File: config.mk
export PLATFORM = asap7
export DESIGN_NAME = msrv_muldiv_unit
export DESIGN_NICKNAME = d
export VERILOG_FILES = /design/src/rtl/msrv_muldiv_pkg.sv /design/src/rtl/msrv_muldiv_signfix.sv /design/src/rtl/msrv_muldiv_unit.sv
export SDC_FILE = /design/constraint.sdc
export NUM_CORES = 1
export LEC_CHECK = 0
export BUFFER_PORTS_ARGS = -buffer_cell BUFx2_ASAP7_75t_R
export CAP_MARGIN = 15
export CORE_ASPECT_RATIO = 0.7
export CORE_MARGIN = 0.75
export CORE_UTILIZATION = 65
export CORNER = TC
export CTS_CLUSTER_DIAMETER = 30
export DETAILED_ROUTE_END_ITERATION = 7
export MAX_ROUTING_LAYER = M5
export PLACE_DENSITY = 0.86
export SLEW_MARGIN = 20
export SYNTH_ARGS = -nofsm -noshare
export SYNTH_HDL_FRONTEND = slang
export SYNTH_SLANG_ARGS = --single-unit
File: constraint.sdc
# times in ps, capacitances in fF
create_clock -name ms_riscv32_mp_clk_in -period 2180 [get_ports ms_riscv32_mp_clk_in]
set_clock_uncertainty 10 [all_clocks]
set_input_delay 327 -clock ms_riscv32_mp_clk_in [delete_from_list [all_inputs] [get_ports ms_riscv32_mp_clk_in]]
set_output_delay 327 -clock ms_riscv32_mp_clk_in [all_outputs]
set_load 1 [all_outputs]
File: src/rtl/msrv_muldiv_pkg.sv
// msrv_muldiv_pkg: RV32M funct3 codes, FSM state encoding and decode helpers
// shared by the muldiv unit and the instruction decoder.
package msrv_muldiv_pkg;
    localparam logic [2:0] FUNCT3_MUL    = 3'b000;
    localparam logic [2:0] FUNCT3_MULH   = 3'b001;
    localparam logic [2:0] FUNCT3_MULHSU = 3'b010;
    localparam logic [2:0] FUNCT3_MULHU  = 3'b011;
    localparam logic [2:0] FUNCT3_DIV    = 3'b100;
    localparam logic [2:0] FUNCT3_DIVU   = 3'b101;
    localparam logic [2:0] FUNCT3_REM    = 3'b110;
    localparam logic [2:0] FUNCT3_REMU   = 3'b111;

    typedef enum logic [1:0] {ST_IDLE, ST_CALC, ST_DONE} state_e;

    function automatic logic is_div(input logic [2:0] f3);
        return f3[2];
    endfunction

    // rs2 is signed only for the fully signed ops
    function automatic logic is_signed(input logic [2:0] f3);
        return f3 == FUNCT3_MULH || f3 == FUNCT3_DIV || f3 == FUNCT3_REM;
    endfunction

    function automatic logic is_signed_rs1(input logic [2:0] f3);
        return is_signed(f3) || f3 == FUNCT3_MULHSU;
    endfunction
endpackage

File: src/rtl/msrv_muldiv_signfix.sv
// msrv_muldiv_signfix: conditional two's-complement negate, used both to take
// operand magnitudes and to restore the sign of the result.
module msrv_muldiv_signfix #(
    parameter int WIDTH = 32
) (
    input  logic [WIDTH-1:0] val_i,
    input  logic             neg_i,
    output logic [WIDTH-1:0] res_o
);
    assign res_o = neg_i ? -val_i : val_i;
endmodule

File: src/rtl/msrv_muldiv_unit.sv
// msrv_muldiv_unit: iterative RV32M multiply/divide, one result bit per cycle,
// with single-cycle fast paths for divide-by-zero and signed overflow.
module msrv_muldiv_unit
    import msrv_muldiv_pkg::*;
#(
    parameter  int WIDTH = 32,
    localparam int CNT_W = $clog2(WIDTH) + 1
) (
    input  logic             ms_riscv32_mp_clk_in,
    input  logic             ms_riscv32_mp_rst_in,
    input  logic             valid_in,
    output logic             ready_out,
    input  logic [2:0]       funct3_in,
    input  logic [WIDTH-1:0] op_1_in,
    input  logic [WIDTH-1:0] op_2_in,
    input  logic             flush_in,
    output logic             valid_out,
    input  logic             ready_in,
    output logic [WIDTH-1:0] result_out,
    output logic             busy_out
);
    state_e                 state_q;
    logic [CNT_W-1:0]       cnt_q;
    logic [2:0]             f3_q;
    logic [2*WIDTH-1:0]     acc_q, acc_d, raw, fixed;
    logic [WIDTH-1:0]       b_q, result_q, mag1, mag2, fast_res, rem_n, res_d;
    logic [WIDTH:0]         sum, shl, diff;
    logic                   neg_q, s1, s2, div_zero, ovf, ge;

    assign s1 = is_signed_rs1(funct3_in) & op_1_in[WIDTH-1];
    assign s2 = is_signed(funct3_in) & op_2_in[WIDTH-1];

    msrv_muldiv_signfix #(.WIDTH(WIDTH)) u_mag1 (.val_i(op_1_in), .neg_i(s1), .res_o(mag1));
    msrv_muldiv_signfix #(.WIDTH(WIDTH)) u_mag2 (.val_i(op_2_in), .neg_i(s2), .res_o(mag2));

    assign div_zero = is_div(funct3_in) && op_2_in == '0;
    assign ovf      = is_div(funct3_in) && is_signed(funct3_in) && &op_2_in
                   && op_1_in == {1'b1, {(WIDTH-1){1'b0}}};
    assign fast_res = div_zero ? (funct3_in[1] ? op_1_in : '1) : (funct3_in[1] ? '0 : op_1_in);

    // acc holds {partial product, multiplier} or {remainder, dividend/quotient}
    assign sum   = {1'b0, acc_q[2*WIDTH-1:WIDTH]} + (acc_q[0] ? {1'b0, b_q} : '0);
    assign shl   = acc_q[2*WIDTH-1:WIDTH-1];
    assign diff  = shl - {1'b0, b_q};
    assign ge    = shl >= {1'b0, b_q};
    assign rem_n = ge ? diff[WIDTH-1:0] : shl[WIDTH-1:0];
    assign acc_d = is_div(f3_q) ? {rem_n, acc_q[WIDTH-2:0], ge} : {sum, acc_q[WIDTH-1:1]};
    assign raw   = !is_div(f3_q) ? acc_d
                 : f3_q[1] ? {{WIDTH{1'b0}}, acc_d[2*WIDTH-1:WIDTH]} : {{WIDTH{1'b0}}, acc_d[WIDTH-1:0]};

    msrv_muldiv_signfix #(.WIDTH(2*WIDTH)) u_fix (.val_i(raw), .neg_i(neg_q), .res_o(fixed));

    assign res_d = (f3_q == FUNCT3_MUL || is_div(f3_q)) ? fixed[WIDTH-1:0] : fixed[2*WIDTH-1:WIDTH];

    always_ff @(posedge ms_riscv32_mp_clk_in or posedge ms_riscv32_mp_rst_in) begin
        if (ms_riscv32_mp_rst_in) begin
            state_q  <= ST_IDLE;
            cnt_q    <= '0;
            f3_q     <= '0;
            acc_q    <= '0;
            b_q      <= '0;
            neg_q    <= 1'b0;
            result_q <= '0;
            valid_out <= 1'b0;
        end else if (flush_in) begin
            state_q   <= ST_IDLE;
            cnt_q     <= '0;
            valid_out <= 1'b0;
        end else begin
            case (state_q)
                ST_IDLE: if (valid_in) begin
                    f3_q  <= funct3_in;
                    acc_q <= {{WIDTH{1'b0}}, mag1};
                    b_q   <= mag2;
                    neg_q <= (funct3_in[2] & funct3_in[1]) ? s1 : s1 ^ s2;
                    if (div_zero || ovf) begin
                        result_q  <= fast_res;
                        valid_out <= 1'b1;
                        state_q   <= ST_DONE;
                    end else begin
                        cnt_q   <= CNT_W'(WIDTH);
                        state_q <= ST_CALC;
                    end
                end
                ST_CALC: begin
                    acc_q <= acc_d;
                    cnt_q <= cnt_q - CNT_W'(1);
                    if (cnt_q == CNT_W'(1)) begin
                        result_q  <= res_d;
                        valid_out <= 1'b1;
                        state_q   <= ST_DONE;
                    end
                end
                ST_DONE: if (ready_in) begin
                    valid_out <= 1'b0;
                    state_q   <= ST_IDLE;
                end
                default: state_q <= ST_IDLE;
            endcase
        end
    end

    assign ready_out  = state_q == ST_IDLE;
    assign busy_out   = state_q != ST_IDLE;
    assign result_out = result_q;
endmodule

Yosys cells after proc, flatten, opt, wreduce, memory -nomap -nowiden. Cells that the tools add are included.

Flip-flop bits (word level): 141. Bits of input ports: 72. Output and inout bits: 35. Word-level logic and storage cells: 94.

$add $sub $neg: 6. Magnitude comparators: 1. Equality and inequality tests: 16. Multiplexer cells: 35. Bitwise operators: 5. Reductions and logical operators: 23.

Operators with widths (number): $mux 32 (12); $mux 64 (4); $pmux 64 s2 (1); $neg 32->32 (2); $neg 64->64 (1); $pmux 32 s2 (1); $add 32x32->33 (1); $ge 33x32->1 (1); $eq 32x32->1 const B (1); $logic_not 32->1 (1); $reduce_and 32->1 (1); $sub 32x32->32 (1); $mux 6 (3); $pmux 6 s2 (1); $reduce_and 3->1 (4); $mux 2 (5); $reduce_and 5->1 (2); $ne 3x3->1 const B (3); $eq 3x3->1 const B (2); $eq 6x1->1 const B (1); $mux 1 (6); $pmux 2 s3 (1); $sub 6x1->6 const B (1); $logic_or 1x1->1 (5); other kinds (18) (25).

Longest topological paths before layout. Gate-level depths: netlist (run 1).

Depth after elaboration: 11. Depth in mapped cells: 27. Mapped depth without buffers: 19.

By module. From an unflattened synthesis (run 1), not the netlist that was laid out.

Cell total of the unflattened synthesis: 2411. Area, all modules: 293.218 µm².

Modules (own cells, without submodules): msrv_muldiv_unit (instances 1, cells an instance 1962, area each 238.354 µm², sequential area each 53.450 µm²); msrv_muldiv_signfix (u_fix) (instances 1, cells an instance 241, area each 28.271 µm², sequential area each 0.000 µm²); msrv_muldiv_signfix (u_mag1 ...) (instances 2, cells an instance 104, area each 13.297 µm², sequential area each 0.000 µm²).

Worst setup path after synthesis (run 1). Ideal clock, no wire load.

Path kind: in2reg. From: input op_1_in[3]. To: register result_q[0], in the netlist result_out[0]. Setup time: 20.9 ps. Arrival: 969.8 ps. Data required time: 2149.1 ps. Slack: 1179.3 ps. Cell stages on the path: 17. Path buffers: 2. Cell sequence: OR5x1 > OR5x1 > OR5x1 > OR4x1 > OR2x2 > OR3x1 > OR4x1 > OR3x1 > OR5x1 > OR4x1 > OA21x2 > NOR2x1 > OA21x2 > BUFx3 > BUFx3 > OA21x2 > AO22x1.

Word-level cells in the longest chain between the ends: 5.

Ends and longest elaborated chain: start: declaration (RTL line msrv_muldiv_unit.sv:14) `input logic [WIDTH-1:0] op_1_in,`; $eq 32x32->1 (RTL line msrv_muldiv_unit.sv:38) `&& op_1_in == {1'b1, {(WIDTH-1){1'b0}}};`; $logic_and 1x1->1 (RTL line msrv_muldiv_unit.sv:38); $logic_or 1x1->1 (RTL line msrv_muldiv_unit.sv:76) `if (div_zero || ovf) begin`; $ne 2x1->1 (no line); $reduce_and 5->1 (no line); end signal: assignment (RTL line msrv_muldiv_unit.sv:77) `result_q <= fast_res;`; end signal: assignment (RTL line msrv_muldiv_unit.sv:89) `result_q <= res_d;`; end: declaration (RTL line msrv_muldiv_unit.sv:26) `logic [WIDTH-1:0] b_q, result_q, mag1, mag2, fast_res, rem_n, res_d;`.

Every way passes these cells. A chain may end at the register's enable or synchronous reset.

Final worst setup path (run 1).
From: input op_2_in[3]. To: register result_q[29], in the netlist result_out[29].

Word-level cells in the longest chain between the ends: 6. Elaborated cells on any way between the ends: 12. Those cells by class: eq/ne (1); mux (4); reduce/logical (7).

Ends and longest elaborated chain: start: declaration (RTL line msrv_muldiv_unit.sv:15) `input logic [WIDTH-1:0] op_2_in,`; $logic_not 32->1 / $reduce_and 32->1 (equally long branches) (RTL line msrv_muldiv_unit.sv:36, msrv_muldiv_unit.sv:37); $logic_and 1x1->1, on equally long branches (RTL line msrv_muldiv_unit.sv:36, msrv_muldiv_unit.sv:37); $mux 32 / $logic_and 1x1->1 (equally long branches) (RTL line msrv_muldiv_unit.sv:39, msrv_muldiv_unit.sv:38); $mux 32 / $logic_or 1x1->1 (equally long branches) (RTL line msrv_muldiv_unit.sv:76); $mux 32 / $ne 2x1->1 (equally long branches); $pmux 32 s2 / $reduce_and 5->1 (equally long branches).

Parallel ways exist; a longest one is shown, timed or not. The select of a mux whose other input is x is not followed.

==> flow_metrics.env, run 1 <==
export IMPL_routed_wl_microns=8386
export IMPL_end_kind="flip-flop"
export IMPL_worst_pin_slew_ps=301.6
export IMPL_gp_congestion=0.7688
export IMPL_power_density_nw_per_um2=3907
export IMPL_synth_cell_types=42
export IMPL_total_power_mw=1.236
export IMPL_hold_class="reg2reg"
export IMPL_first_iter_violations=984
export IMPL_reg2reg_to="result_out[31]"
export IMPL_grt_pass1_wl_microns=12490
export IMPL_dieArea_sq_um=533.8
export IMPL_initial_core_util_pct=65.96
export IMPL_drc=0
export IMPL_cp_depth=18
export IMPL_slowest_stage="OR4x1"
export IMPL_relSlewSlack_pct=5.750
export IMPL_netlist_area_leader_share_pct=17.65
export IMPL_period_minus_slack_ps=1112
export IMPL_r2r_slack_ps=1242
export IMPL_yosys_warnings=1
export IMPL_cts_tree="done"
export IMPL_pre_cts_ws_ps=1016
export IMPL_r2r_cells=17
export IMPL_synthAdderAreaFrac_pct=2.778
export IMPL_max_stage_delay_ps=92
export IMPL_worstReg2RegStart="acc_q[42]"
export IMPL_die_x_microns=27.30
export IMPL_ys_seq_area_share_pct=17.65
export IMPL_yosys_cell_count_top_type="AO21x1"
export IMPL_cts_sinks=141
export IMPL_worstHoldEndpoint="result_out[16]"
export IMPL_vias=26340
export IMPL_path_buf_inv=2
export IMPL_clkTransAtPathRegs_ps=14
export IMPL_ctsHoldBuffers=0
export IMPL_dpl_cell_area_sq_um=308.6
export IMPL_synth_comb_area_leader="compound AO/OA/AOI/OAI gates"
export IMPL_first_pass_iters=8
export IMPL_std_cell_rows=66
export IMPL_postRouteAntennaNets=0
export IMPL_grt_setup_unrepaired="false"
export IMPL_synth_common_cells="AO21x1 (211), BUFx2 (204), XNOR2x2 (203), OA21x2 (162), INVx1 (160)"
export IMPL_leakage_nw=249.5
export IMPL_yosys_top_cells_area="DFFASRHQNx1 (18%), XNOR2x2 (11%), AO21x1 (6.1%)"
export IMPL_report_final_slew_viol_count=0
export IMPL_htreeDepth=4
export IMPL_synthFlopType="DFFASRHQNx1"
export IMPL_ir_drop_v=0.001580
export IMPL_path_cells="BUFx2 > OR5x1 > OR5x1 > OR5x1 > OR3x1 > OR3x1 > OR4x1 > OR4x1 > OR3x1 > OR3x1 > OR4x1 > OA21x2 > NOR2x1 > OAI21x1 > BUFx3 > AOI21x1 > OA211x2 > AOI211x1"
export IMPL_postCtsSetupBuffers=0
export IMPL_clockBufferDepth=2
export IMPL_post_cts_resize_count=0
export IMPL_netlist_area_sq_um=302.8
export IMPL_core_area_sq_um=459.0
export IMPL_num_io_pins=107
export IMPL_cp_start_kind="input pin"
export IMPL_dp_hpwl_microns=6344
export IMPL_path_max_fanout=36
export IMPL_synth_compound_area_share_pct=30.72
export IMPL_grt_max_degree=120
export IMPL_cp_data_required_time_ps=2234
export IMPL_post_synth_top_area_cell="DFFASRHQNx1"
export IMPL_antenna_cells=0
export IMPL_timing_final_crit_share_pct=51.00
export IMPL_timing_final_ws_setup_ps=1068
export IMPL_hp_start="result_out[16]"
export IMPL_cts_made_buffers=17
export IMPL_setup_violations=0
export IMPL_synth_seq_cells=141
export IMPL_cts_root_buf="BUFx8"
export IMPL_wire_per_inst_microns=2.992
export IMPL_nNetsFinal=2698
export IMPL_viasPerCell=9.397
export IMPL_portBuffers=106
export IMPL_path_class="in2reg"
export IMPL_async_flop_share_pct=100.0
export IMPL_crit_family="simple AND/OR/NAND/NOR gates"
export IMPL_setup_tns_ps=0
export IMPL_status="finished, final reports clean"
export IMPL_yosys_area_share_simple_pct=28.84
export IMPL_final_area_sq_um=316.2
export IMPL_finalHoldViolCount=0
export IMPL_syn_to_final_growth_pct=4.435
export IMPL_syn_avg_cell_area_sq_um=0.1191
export IMPL_holdPathStages=1
export IMPL_clk_latency_ps=85
export IMPL_first_global_vias=22510
export IMPL_drive_gt1_share_pct=38.30
export IMPL_arrival_ps=1166
export IMPL_clock_fmax_mhz=899.5
export IMPL_grtUsageTotal_pct=24.06
export IMPL_grt_overflow=0
export IMPL_synth_xor_area_share_pct=12.71
export IMPL_die_h_microns=19.56
export IMPL_syn_inst=2543
export IMPL_path_common_cell="OR3x1"
export IMPL_max_cap_violations=0
==> cell usage in the layout (no fill, tap or decap), types with 9 or more instances in the layout <==
cell type,synthesis,routed
NOR2x1,86,86
AO31x2,11,11
AOI22x1,11,11
DFFASRHQNx1,141,141
AND5x1,26,26
OAI22x1,22,22
OA21x2,162,162
NAND2x1,150,150
BUFx16f,0,16
TIEHIx1,1,141
AND4x1,62,62
OR2x2,93,93
AO22x1,30,30
OA22x2,14,14
BUFx3,2,17
AO32x1,33,33
AO21x1,211,211
AOI211x1,24,24
BUFx2,204,108
OR3x1,121,121
AND2x2,152,152
AOI21x1,84,84
OAI21x1,55,55
XOR2x2,37,37
OR5x1,29,29
OR4x1,58,58
NAND3x1,14,14
INVx1,160,158
AO221x1,24,24
MAJx2,61,61
AO33x2,10,10
NOR3x1,22,22
XNOR2x2,203,203
AO211x2,9,9
OA211x2,84,84
AND3x1,117,117
==> registers in the layout, indices dropped and copies added (netlist names) <==
signal	count
f3_q	3
acc_q	64
neg_q	1
valid_out	1
result_out	32
state_q	2
cnt_q	6
b_q	32
==> worst max path at each step <==
stage                    start             end  slack [ps]
finish              op_2_in[3]  result_out[29]        1068
global route        op_2_in[3]   result_out[9]        1068
CTS                 op_2_in[3]   result_out[9]        1097
detailed placement  op_2_in[3]  result_out[29]        1016
global placement    op_2_in[3]   result_out[9]        1026
floorplan           op_1_in[3]   result_out[0]        1179
==> cells by family (layout without fill, tap and decap cells) <==
kind of cell,after synthesis,after routing
AO/OA/AOI/OAI,802,802
XOR/XNOR,240,240
adder cells (fa/ha/maj),63,63
buffers and inverters,366,320
flip-flops,141,141
other,1,141
AND/OR/NAND/NOR,930,930
==> metrics by stage <==
stage	std cells	utilization, %	hold slack, ps
6_report	2803	68.89	47.61
5_1_grt	2803	68.89	48.51
4_1_cts	2802	68.79	47.63
3_5_place_dp	2770	67.22	47.92
3_3_place_gp	2769	67.19	47.34
2_1_floorplan	2683	-	45.10
==> report_power, final <==
group	switching [mW]	internal [mW]	total, mW
clock network	0.0402	0.0608	0.101
logic	0.476	0.447	0.923
registers	0.0873	0.124	0.211
total	0.604	0.632	1.24
==> metal layers <==
layer | vias to the layer above | share of wire, % | routed length [microns] | track usage [%]
M1 | 9218 | - | - | -
M2 | 14130 | 32 | 2685 | 44.40
M3 | 2749 | 46 | 3894 | 35.03
M4 | 246 | 19 | 1626 | 8.454
M5 | 0 | 2.1 | 180 | 2.745
M6 | 0 | 0 | 0 | -
M7 | - | 0 | 0 | -
==> area by class of cell <==
class                           count  area (sq um)
Timing Repair Buffer              128         10.24
Sequential cell                   141         53.45
Fill cell                        2391         142.8
Inverter                          160         7.057
Clock buffer                       22         6.065
Tie cell                          141         6.167
Clock inverter                     10         1.152
Multi-Input combinational cell   2035         227.2
Tap cell                          166         4.841
Power figures use the tool's default switching activity.
==> inputs of run 2 (changes only) <==
--- a/config.mk
+++ b/config.mk
@@ -9,12 +9,12 @@
 export CAP_MARGIN = 15
 export CORE_ASPECT_RATIO = 0.7
 export CORE_MARGIN = 0.75
-export CORE_UTILIZATION = 65
+export CORE_UTILIZATION = 58
 export CORNER = TC
 export CTS_CLUSTER_DIAMETER = 30
 export DETAILED_ROUTE_END_ITERATION = 7
 export MAX_ROUTING_LAYER = M5
-export PLACE_DENSITY = 0.86
+export PLACE_DENSITY = 0.81
 export SLEW_MARGIN = 20
 export SYNTH_ARGS = -nofsm -noshare
 export SYNTH_HDL_FRONTEND = slang
==> constraint.sdc (replaced) <==
# times in ps, capacitances in fF
create_clock -name ms_riscv32_mp_clk_in -period 970 [get_ports ms_riscv32_mp_clk_in]
set_clock_uncertainty 10 [all_clocks]
set_input_delay 145.5 -clock ms_riscv32_mp_clk_in [delete_from_list [all_inputs] [get_ports ms_riscv32_mp_clk_in]]
set_output_delay 145.5 -clock ms_riscv32_mp_clk_in [all_outputs]
set_load 1 [all_outputs]
==> run 2 against run 1 <==
Die area grew 11%. Clock power grew 120%. Non-clock buffer count grew 35. Worst setup slack lost 980 ps. Clock-buffer cell count shrank 1. Global-route usage shrank 2.4 points.
==> flow_metrics.env, run 2 (synthesized netlist as in run 1, its figures left out) <==
export IMPL_r2r_slack_ps=85
export IMPL_hp_start="valid_out"
export IMPL_postCtsSetupBuffers=0
export IMPL_top_register="acc_q"
export IMPL_multiInputGateArea_sq_um=227.2
export IMPL_cp_data_required_time_ps=1022
export IMPL_arrival_ps=937
export IMPL_finalHoldViolCount=0
export IMPL_cts_root_buf="BUFx8"
export IMPL_leakage_nw=254.8
export IMPL_antenna_cells=0
export IMPL_finalNonFillerCells=2848
export IMPL_path_buf_inv=2
export IMPL_pwr_share_clk_pct=8.0
export IMPL_clockBufferDepth=2
export IMPL_routed_wl_m4_microns=1646
export IMPL_clk_latency_ps=85
export IMPL_worstReg2RegStart="acc_q[42]"
export IMPL_cp_start_kind="flip-flop"
export IMPL_r2r_cells=17
export IMPL_timing_final_crit_share_pct=91.26
export IMPL_combPwrFrac_pct=77.4
export IMPL_clkTransAtPathRegs_ps=14
export IMPL_period_minus_slack_ps=885.2
export IMPL_worstHoldEndpoint="valid_out"
export IMPL_setup_violations=0
export IMPL_pwr_share_seq_pct=14.6
export IMPL_path_class="reg2reg"
export IMPL_worst_hold_slack_ps=46.77
export IMPL_viasPerCell=9.292
export IMPL_switchingPower_mw=1.355
export IMPL_grt_max_degree=131
export IMPL_cts_sinks=141
export IMPL_drive_gt1_share_pct=39.11
export IMPL_die_x_microns=28.81
export IMPL_layout_commonest_cell="AO21x1"
export IMPL_first_global_vias=22520
export IMPL_dp_cells=2815
export IMPL_power_density_nw_per_um2=8722
export IMPL_htreeDepth=4
export IMPL_cts_made_buffers=17
export IMPL_syn_to_final_growth_pct=5.523
export IMPL_holdPathStages=1
export IMPL_final_util_pct=61.99
export IMPL_dp_hpwl_microns=6474
export IMPL_wire_per_inst_microns=2.968
export IMPL_crit_family="simple AND/OR/NAND/NOR gates"
export IMPL_routed_wl_microns=8454
export IMPL_pre_cts_ws_ps=42.28
export IMPL_slowest_stage="DFFASRHQNx1"
export IMPL_postRouteAntennaNets=0
export IMPL_first_iter_violations=799
export IMPL_grt_setup_unrepaired="false"
export IMPL_num_io_pins=107
export IMPL_clock_fmax_mhz=1130
export IMPL_cp_depth=17
export IMPL_die_h_microns=20.62
export IMPL_relSlewSlack_pct=16.01
export IMPL_report_final_slew_viol_count=0
export IMPL_final_cell_mix="AO21x1 (211), XNOR2x2 (203), OA21x2 (162)"
export IMPL_largest_register_ffs=64
export IMPL_drc=0
export IMPL_path_max_fanout=16
export IMPL_internal_power_mw=1.432
export IMPL_cts_tree="done"
export IMPL_timing_final_ws_setup_ps=84.79
export IMPL_ff_latch_area_sq_um=53.45
export IMPL_max_cap_violations=0
export IMPL_worst_pin_slew_ps=268.8
export IMPL_portBuffers=106
export IMPL_num_fill_cells=2767
export IMPL_gp_congestion=0.7872
export IMPL_max_stage_delay_ps=104
export IMPL_vias=26460
export IMPL_wl_m3_microns=3834
export IMPL_initial_core_util_pct=58.75
export IMPL_ir_drop_v=0.004030
export IMPL_grtUsageTotal_pct=21.68
export IMPL_detail_route_wirelength_m2_microns=2763
export IMPL_grt_overflow=0
export IMPL_status="finished, final reports clean"
export IMPL_setup_tns_ps=0
export IMPL_grt_pass1_wl_microns=12630
export IMPL_path_common_cell="AND3x1"
export IMPL_std_cell_rows=70
export IMPL_dieArea_sq_um=593.9
export IMPL_path_cells="INVx1 > AO22x1 > AO32x1 > NAND2x1 > AND3x1 > AO21x1 > BUFx6f > AOI211x1 > AO221x1 > AND5x1 > AND3x1 > AND3x1 > AND5x1 > NOR2x1 > XNOR2x2 > OA21x2 > OA22x2"
export IMPL_reg2reg_to="result_out[26]"
export IMPL_first_pass_iters=4
export IMPL_ctsHoldBuffers=0
export IMPL_end_kind="flip-flop"
export IMPL_post_cts_resize_count=0
export IMPL_hold_class="reg2reg"
export IMPL_nNetsFinal=2733
export IMPL_p_sw_share_pct=48.62
export IMPL_core_area_sq_um=515.4
## run 2: changes by cell type in the layout (fill, tap and decap cells not counted), sizes merged
cell / before / now
BUF: 150 / 184
INV: 169 / 171
CKINVDC: 1 / 0
## run 2: metrics by stage
stage / power (mW) / instance area [sq um]
6_report: 2.787 / 319.5
5_1_grt: 2.856 / 319.5
4_1_cts: 2.741 / 319.1
3_5_place_dp: 2.513 / 312.2
3_3_place_gp: 2.488 / 312.2
2_1_floorplan: 2.254 / 308.9
## run 2: how the worst max path moves through the flow
stage,start,endpoint
floorplan,acc_q[0],result_out[24]
global placement,op_1_in[3],result_out[22]
detailed placement,op_1_in[3],result_out[22]
CTS,acc_q[42],result_out[26]
global route,acc_q[42],result_out[26]
finish,acc_q[42],result_out[26]
## run 2: power by group through the flow
stage | Clock, mW | Sequential, mW | Combinational, mW
final | 0.222 | 0.408 | 2.16
after global routing | 0.229 | 0.414 | 2.21
after CTS | 0.223 | 0.406 | 2.11
after detailed placement | 0 | 0.409 | 2.10
after global placement | 0 | 0.406 | 2.08
after floorplan | 0 | 0.340 | 1.91
## run 2: per-layer routing
metal / vias up / share of wire, % / track usage (%)
M5: 0 / 2.5 / 2.744
M7: - / 0 / -
M2: 14090 / 33 / 41.50
M3: 2811 / 45 / 30.91
M1: 9288 / - / -
M6: 0 / 0 / -
M4: 279 / 19 / 6.639
## run 2: area by class of cell
| cell class | instances | share of cell area, % |
|---|---|---|
| Multi-Input combinational cell | 2035 | 71.12 |
| Clock inverter | 11 | 0.3240 |
| Timing Repair Buffer | 163 | 4.253 |
| Sequential cell | 141 | 16.73 |
| Inverter | 160 | 2.209 |
| Clock buffer | 21 | 1.825 |
| Tap cell | 176 | 1.606 |
| Tie cell | 141 | 1.930 |
==> inputs of run 3 (changes only) <==
==> constraint.sdc (replaced) <==
# times in ps, capacitances in fF
create_clock -name ms_riscv32_mp_clk_in -period 770 [get_ports ms_riscv32_mp_clk_in]
set_clock_uncertainty 10 [all_clocks]
set_input_delay 115.5 -clock ms_riscv32_mp_clk_in [delete_from_list [all_inputs] [get_ports ms_riscv32_mp_clk_in]]
set_output_delay 115.5 -clock ms_riscv32_mp_clk_in [all_outputs]
set_load 1 [all_outputs]
==> run 3 against run 2 <==
Die area unchanged. Sequential power up 12%. Combinational power up 35%. Register-to-register slack worse by 76 ps.
==> flow_metrics.env, run 3 (synthesized netlist as in run 1, its figures left out) <==
export IMPL_dieArea_sq_um=593.9
export IMPL_layout_commonest_cell="AO21x1"
export IMPL_period_minus_slack_ps=761.2
export IMPL_core_area_sq_um=515.4
export IMPL_wl_m3_microns=4007
export IMPL_largest_register_ffs=64
export IMPL_timing_final_crit_share_pct=98.86
export IMPL_worst_pin_slew_ps=274.2
export IMPL_timing_final_ws_setup_ps=8.773
export IMPL_clock_fmax_mhz=1314
export IMPL_die_h_microns=20.62
export IMPL_setup_violations=0
export IMPL_std_cell_rows=70
export IMPL_first_iter_violations=819
export IMPL_hold_class="in2async"
export IMPL_antenna_cells=0
export IMPL_pre_cts_ws_ps=-33.09
export IMPL_slowest_stage="AND5x1"
export IMPL_grt_overflow=0
export IMPL_leakage_nw=277.4
export IMPL_htreeDepth=4
export IMPL_report_final_slew_viol_count=0
export IMPL_routed_wl_m4_microns=1799
export IMPL_syn_to_final_growth_pct=9.896
export IMPL_detail_route_wirelength_m2_microns=2844
export IMPL_cp_start_kind="flip-flop"
export IMPL_viasPerCell=9.164
export IMPL_num_io_pins=107
export IMPL_clk_latency_ps=85
export IMPL_final_cell_mix="AO21x1 (210), XNOR2x2 (203), OA21x2 (162)"
export IMPL_multiInputGateArea_sq_um=228.7
export IMPL_path_class="reg2reg"
export IMPL_drc=0
export IMPL_routed_wl_microns=8916
export IMPL_dp_hpwl_microns=7007
export IMPL_max_stage_delay_ps=79
export IMPL_cts_root_buf="BUFx8"
export IMPL_finalHoldViolCount=0
export IMPL_grtUsageTotal_pct=22.82
export IMPL_grt_setup_unrepaired="false"
export IMPL_cts_made_buffers=17
export IMPL_clkTransAtPathRegs_ps=14
export IMPL_vias=27230
export IMPL_path_common_cell="AO31x2"
export IMPL_path_cells="BUFx6f > NOR2x2 > FAx1 > AOI221x1 > AO221x1 > AO31x2 > NAND3x1 > AO21x2 > AO32x1 > XOR2x2 > AND2x2 > AO31x2 > OAI22x1 > AND5x1 > AND5x2 > NOR2x1 > XNOR2x2 > OA21x2 > OA22x2"
export IMPL_status="finished, final reports clean"
export IMPL_grt_pass1_wl_microns=13210
export IMPL_ff_latch_area_sq_um=53.45
export IMPL_gp_congestion=0.8068
export IMPL_top_register="acc_q"
export IMPL_initial_core_util_pct=58.75
export IMPL_path_max_fanout=28
export IMPL_nNetsFinal=2856
export IMPL_worst_hold_slack_ps=43.65
export IMPL_power_density_nw_per_um2=10990
export IMPL_num_fill_cells=2667
export IMPL_clockBufferDepth=2
export IMPL_postRouteAntennaNets=0
export IMPL_cp_data_required_time_ps=822
export IMPL_drive_gt1_share_pct=42.43
export IMPL_ir_drop_v=0.005053
export IMPL_arrival_ps=813
export IMPL_portBuffers=106
export IMPL_cts_sinks=141
export IMPL_relSlewSlack_pct=14.30
export IMPL_die_x_microns=28.81
export IMPL_first_global_vias=23280
export IMPL_grt_max_degree=81
export IMPL_first_pass_iters=4
export IMPL_end_kind="flip-flop"
export IMPL_max_cap_violations=0
export IMPL_wire_per_inst_microns=3.001
export IMPL_cts_tree="done"
==> run 3: changes by cell type in the layout (fill, tap and decap cells not counted), moves of 3 or more <==
cell | previous run | this run
AND5x1 | 26 | 19
BUFx3 | 48 | 160
AND4x2 | 0 | 3
INVx3 | 3 | 0
AND5x2 | 0 | 7
AND4x1 | 62 | 59
BUFx6f | 7 | 18
==> run 3: worst max-delay path, delay by kind of cell, from the launching register on <==
| family | cells | cell delay, ps |
|---|---|---|
| buffers and inverters | 1 | 35 |
| DFF | 1 | 62 |
| xor gates and xnor gates | 2 | 66 |
| and+or+nand+nor | 6 | 216 |
| AOI/OAI and AO/OA | 9 | 283 |
| adders and majority gates | 1 | 55 |
==> run 3: final cells by class <==
type | instances | area share [%]
flip-flops and latches | 141 | 16.06
tie cells | 141 | 1.853
well taps | 176 | 1.542
clock buffers | 23 | 1.897
multi-input cells | 2035 | 68.73
clock inverters | 9 | 0.2760
repair buffers | 286 | 7.510
inverters | 160 | 2.125
==> run 3: path summary, 6_finish.rpt <==
check | from | cells after the start | endpoint | slack, ps
setup / recovery | acc_q[0] | 19 | result_out[10] | 9
hold / removal | ms_riscv32_mp_rst_in | 2 | cnt_q[4] | 44
setup reg to reg | acc_q[0] | 19 | result_out[10] | 9
hold reg to reg | valid_out | 1 | valid_out | 48
max in group asynchronous | ms_riscv32_mp_rst_in | 4 | b_q[24] | 535
min in group ms_riscv32_mp_clk_in | valid_out | 1 | valid_out | 48
==> run 3: layer usage <==
layer	vias up	part of all wire, %	global-route usage, %
M2	14450	32	42.48
M6	0	0	-
M5	0	3.0	3.533
M1	9534	-	-
M4	322	20	8.440
M7	-	0	-
M3	2918	45	31.93
==> run 3: where the power goes <==
| part | switching, mW | internal, mW |
|---|---|---|
| combinational | 1.54 | 1.36 |
| sequential | 0.105 | 0.351 |
| clock | 0.115 | 0.179 |
==> run 3: what timing repair did <==
action,CTS,global route
setup endpoints to repair,0,13
resized for setup,0,3
hold buffers,0,0
endpoints found under the hold margin,0,0
setup buffers,0,5
==> run 3: metrics by stage <==
stage / utilization [%] / instance area, sq um / std cells / setup TNS [ps] / power [mW]
floorplan: - / 311.5 / 2683 / -272.2 / 2.873
finish: 64.56 / 332.7 / 2971 / 0 / 3.658
CTS: 64.34 / 331.6 / 2965 / 0 / 3.582
global placement: 62.94 / 324.4 / 2933 / -346.2 / 3.246
global route: 64.56 / 332.7 / 2971 / 0 / 3.739
detailed placement: 62.94 / 324.4 / 2933 / -653.7 / 3.282
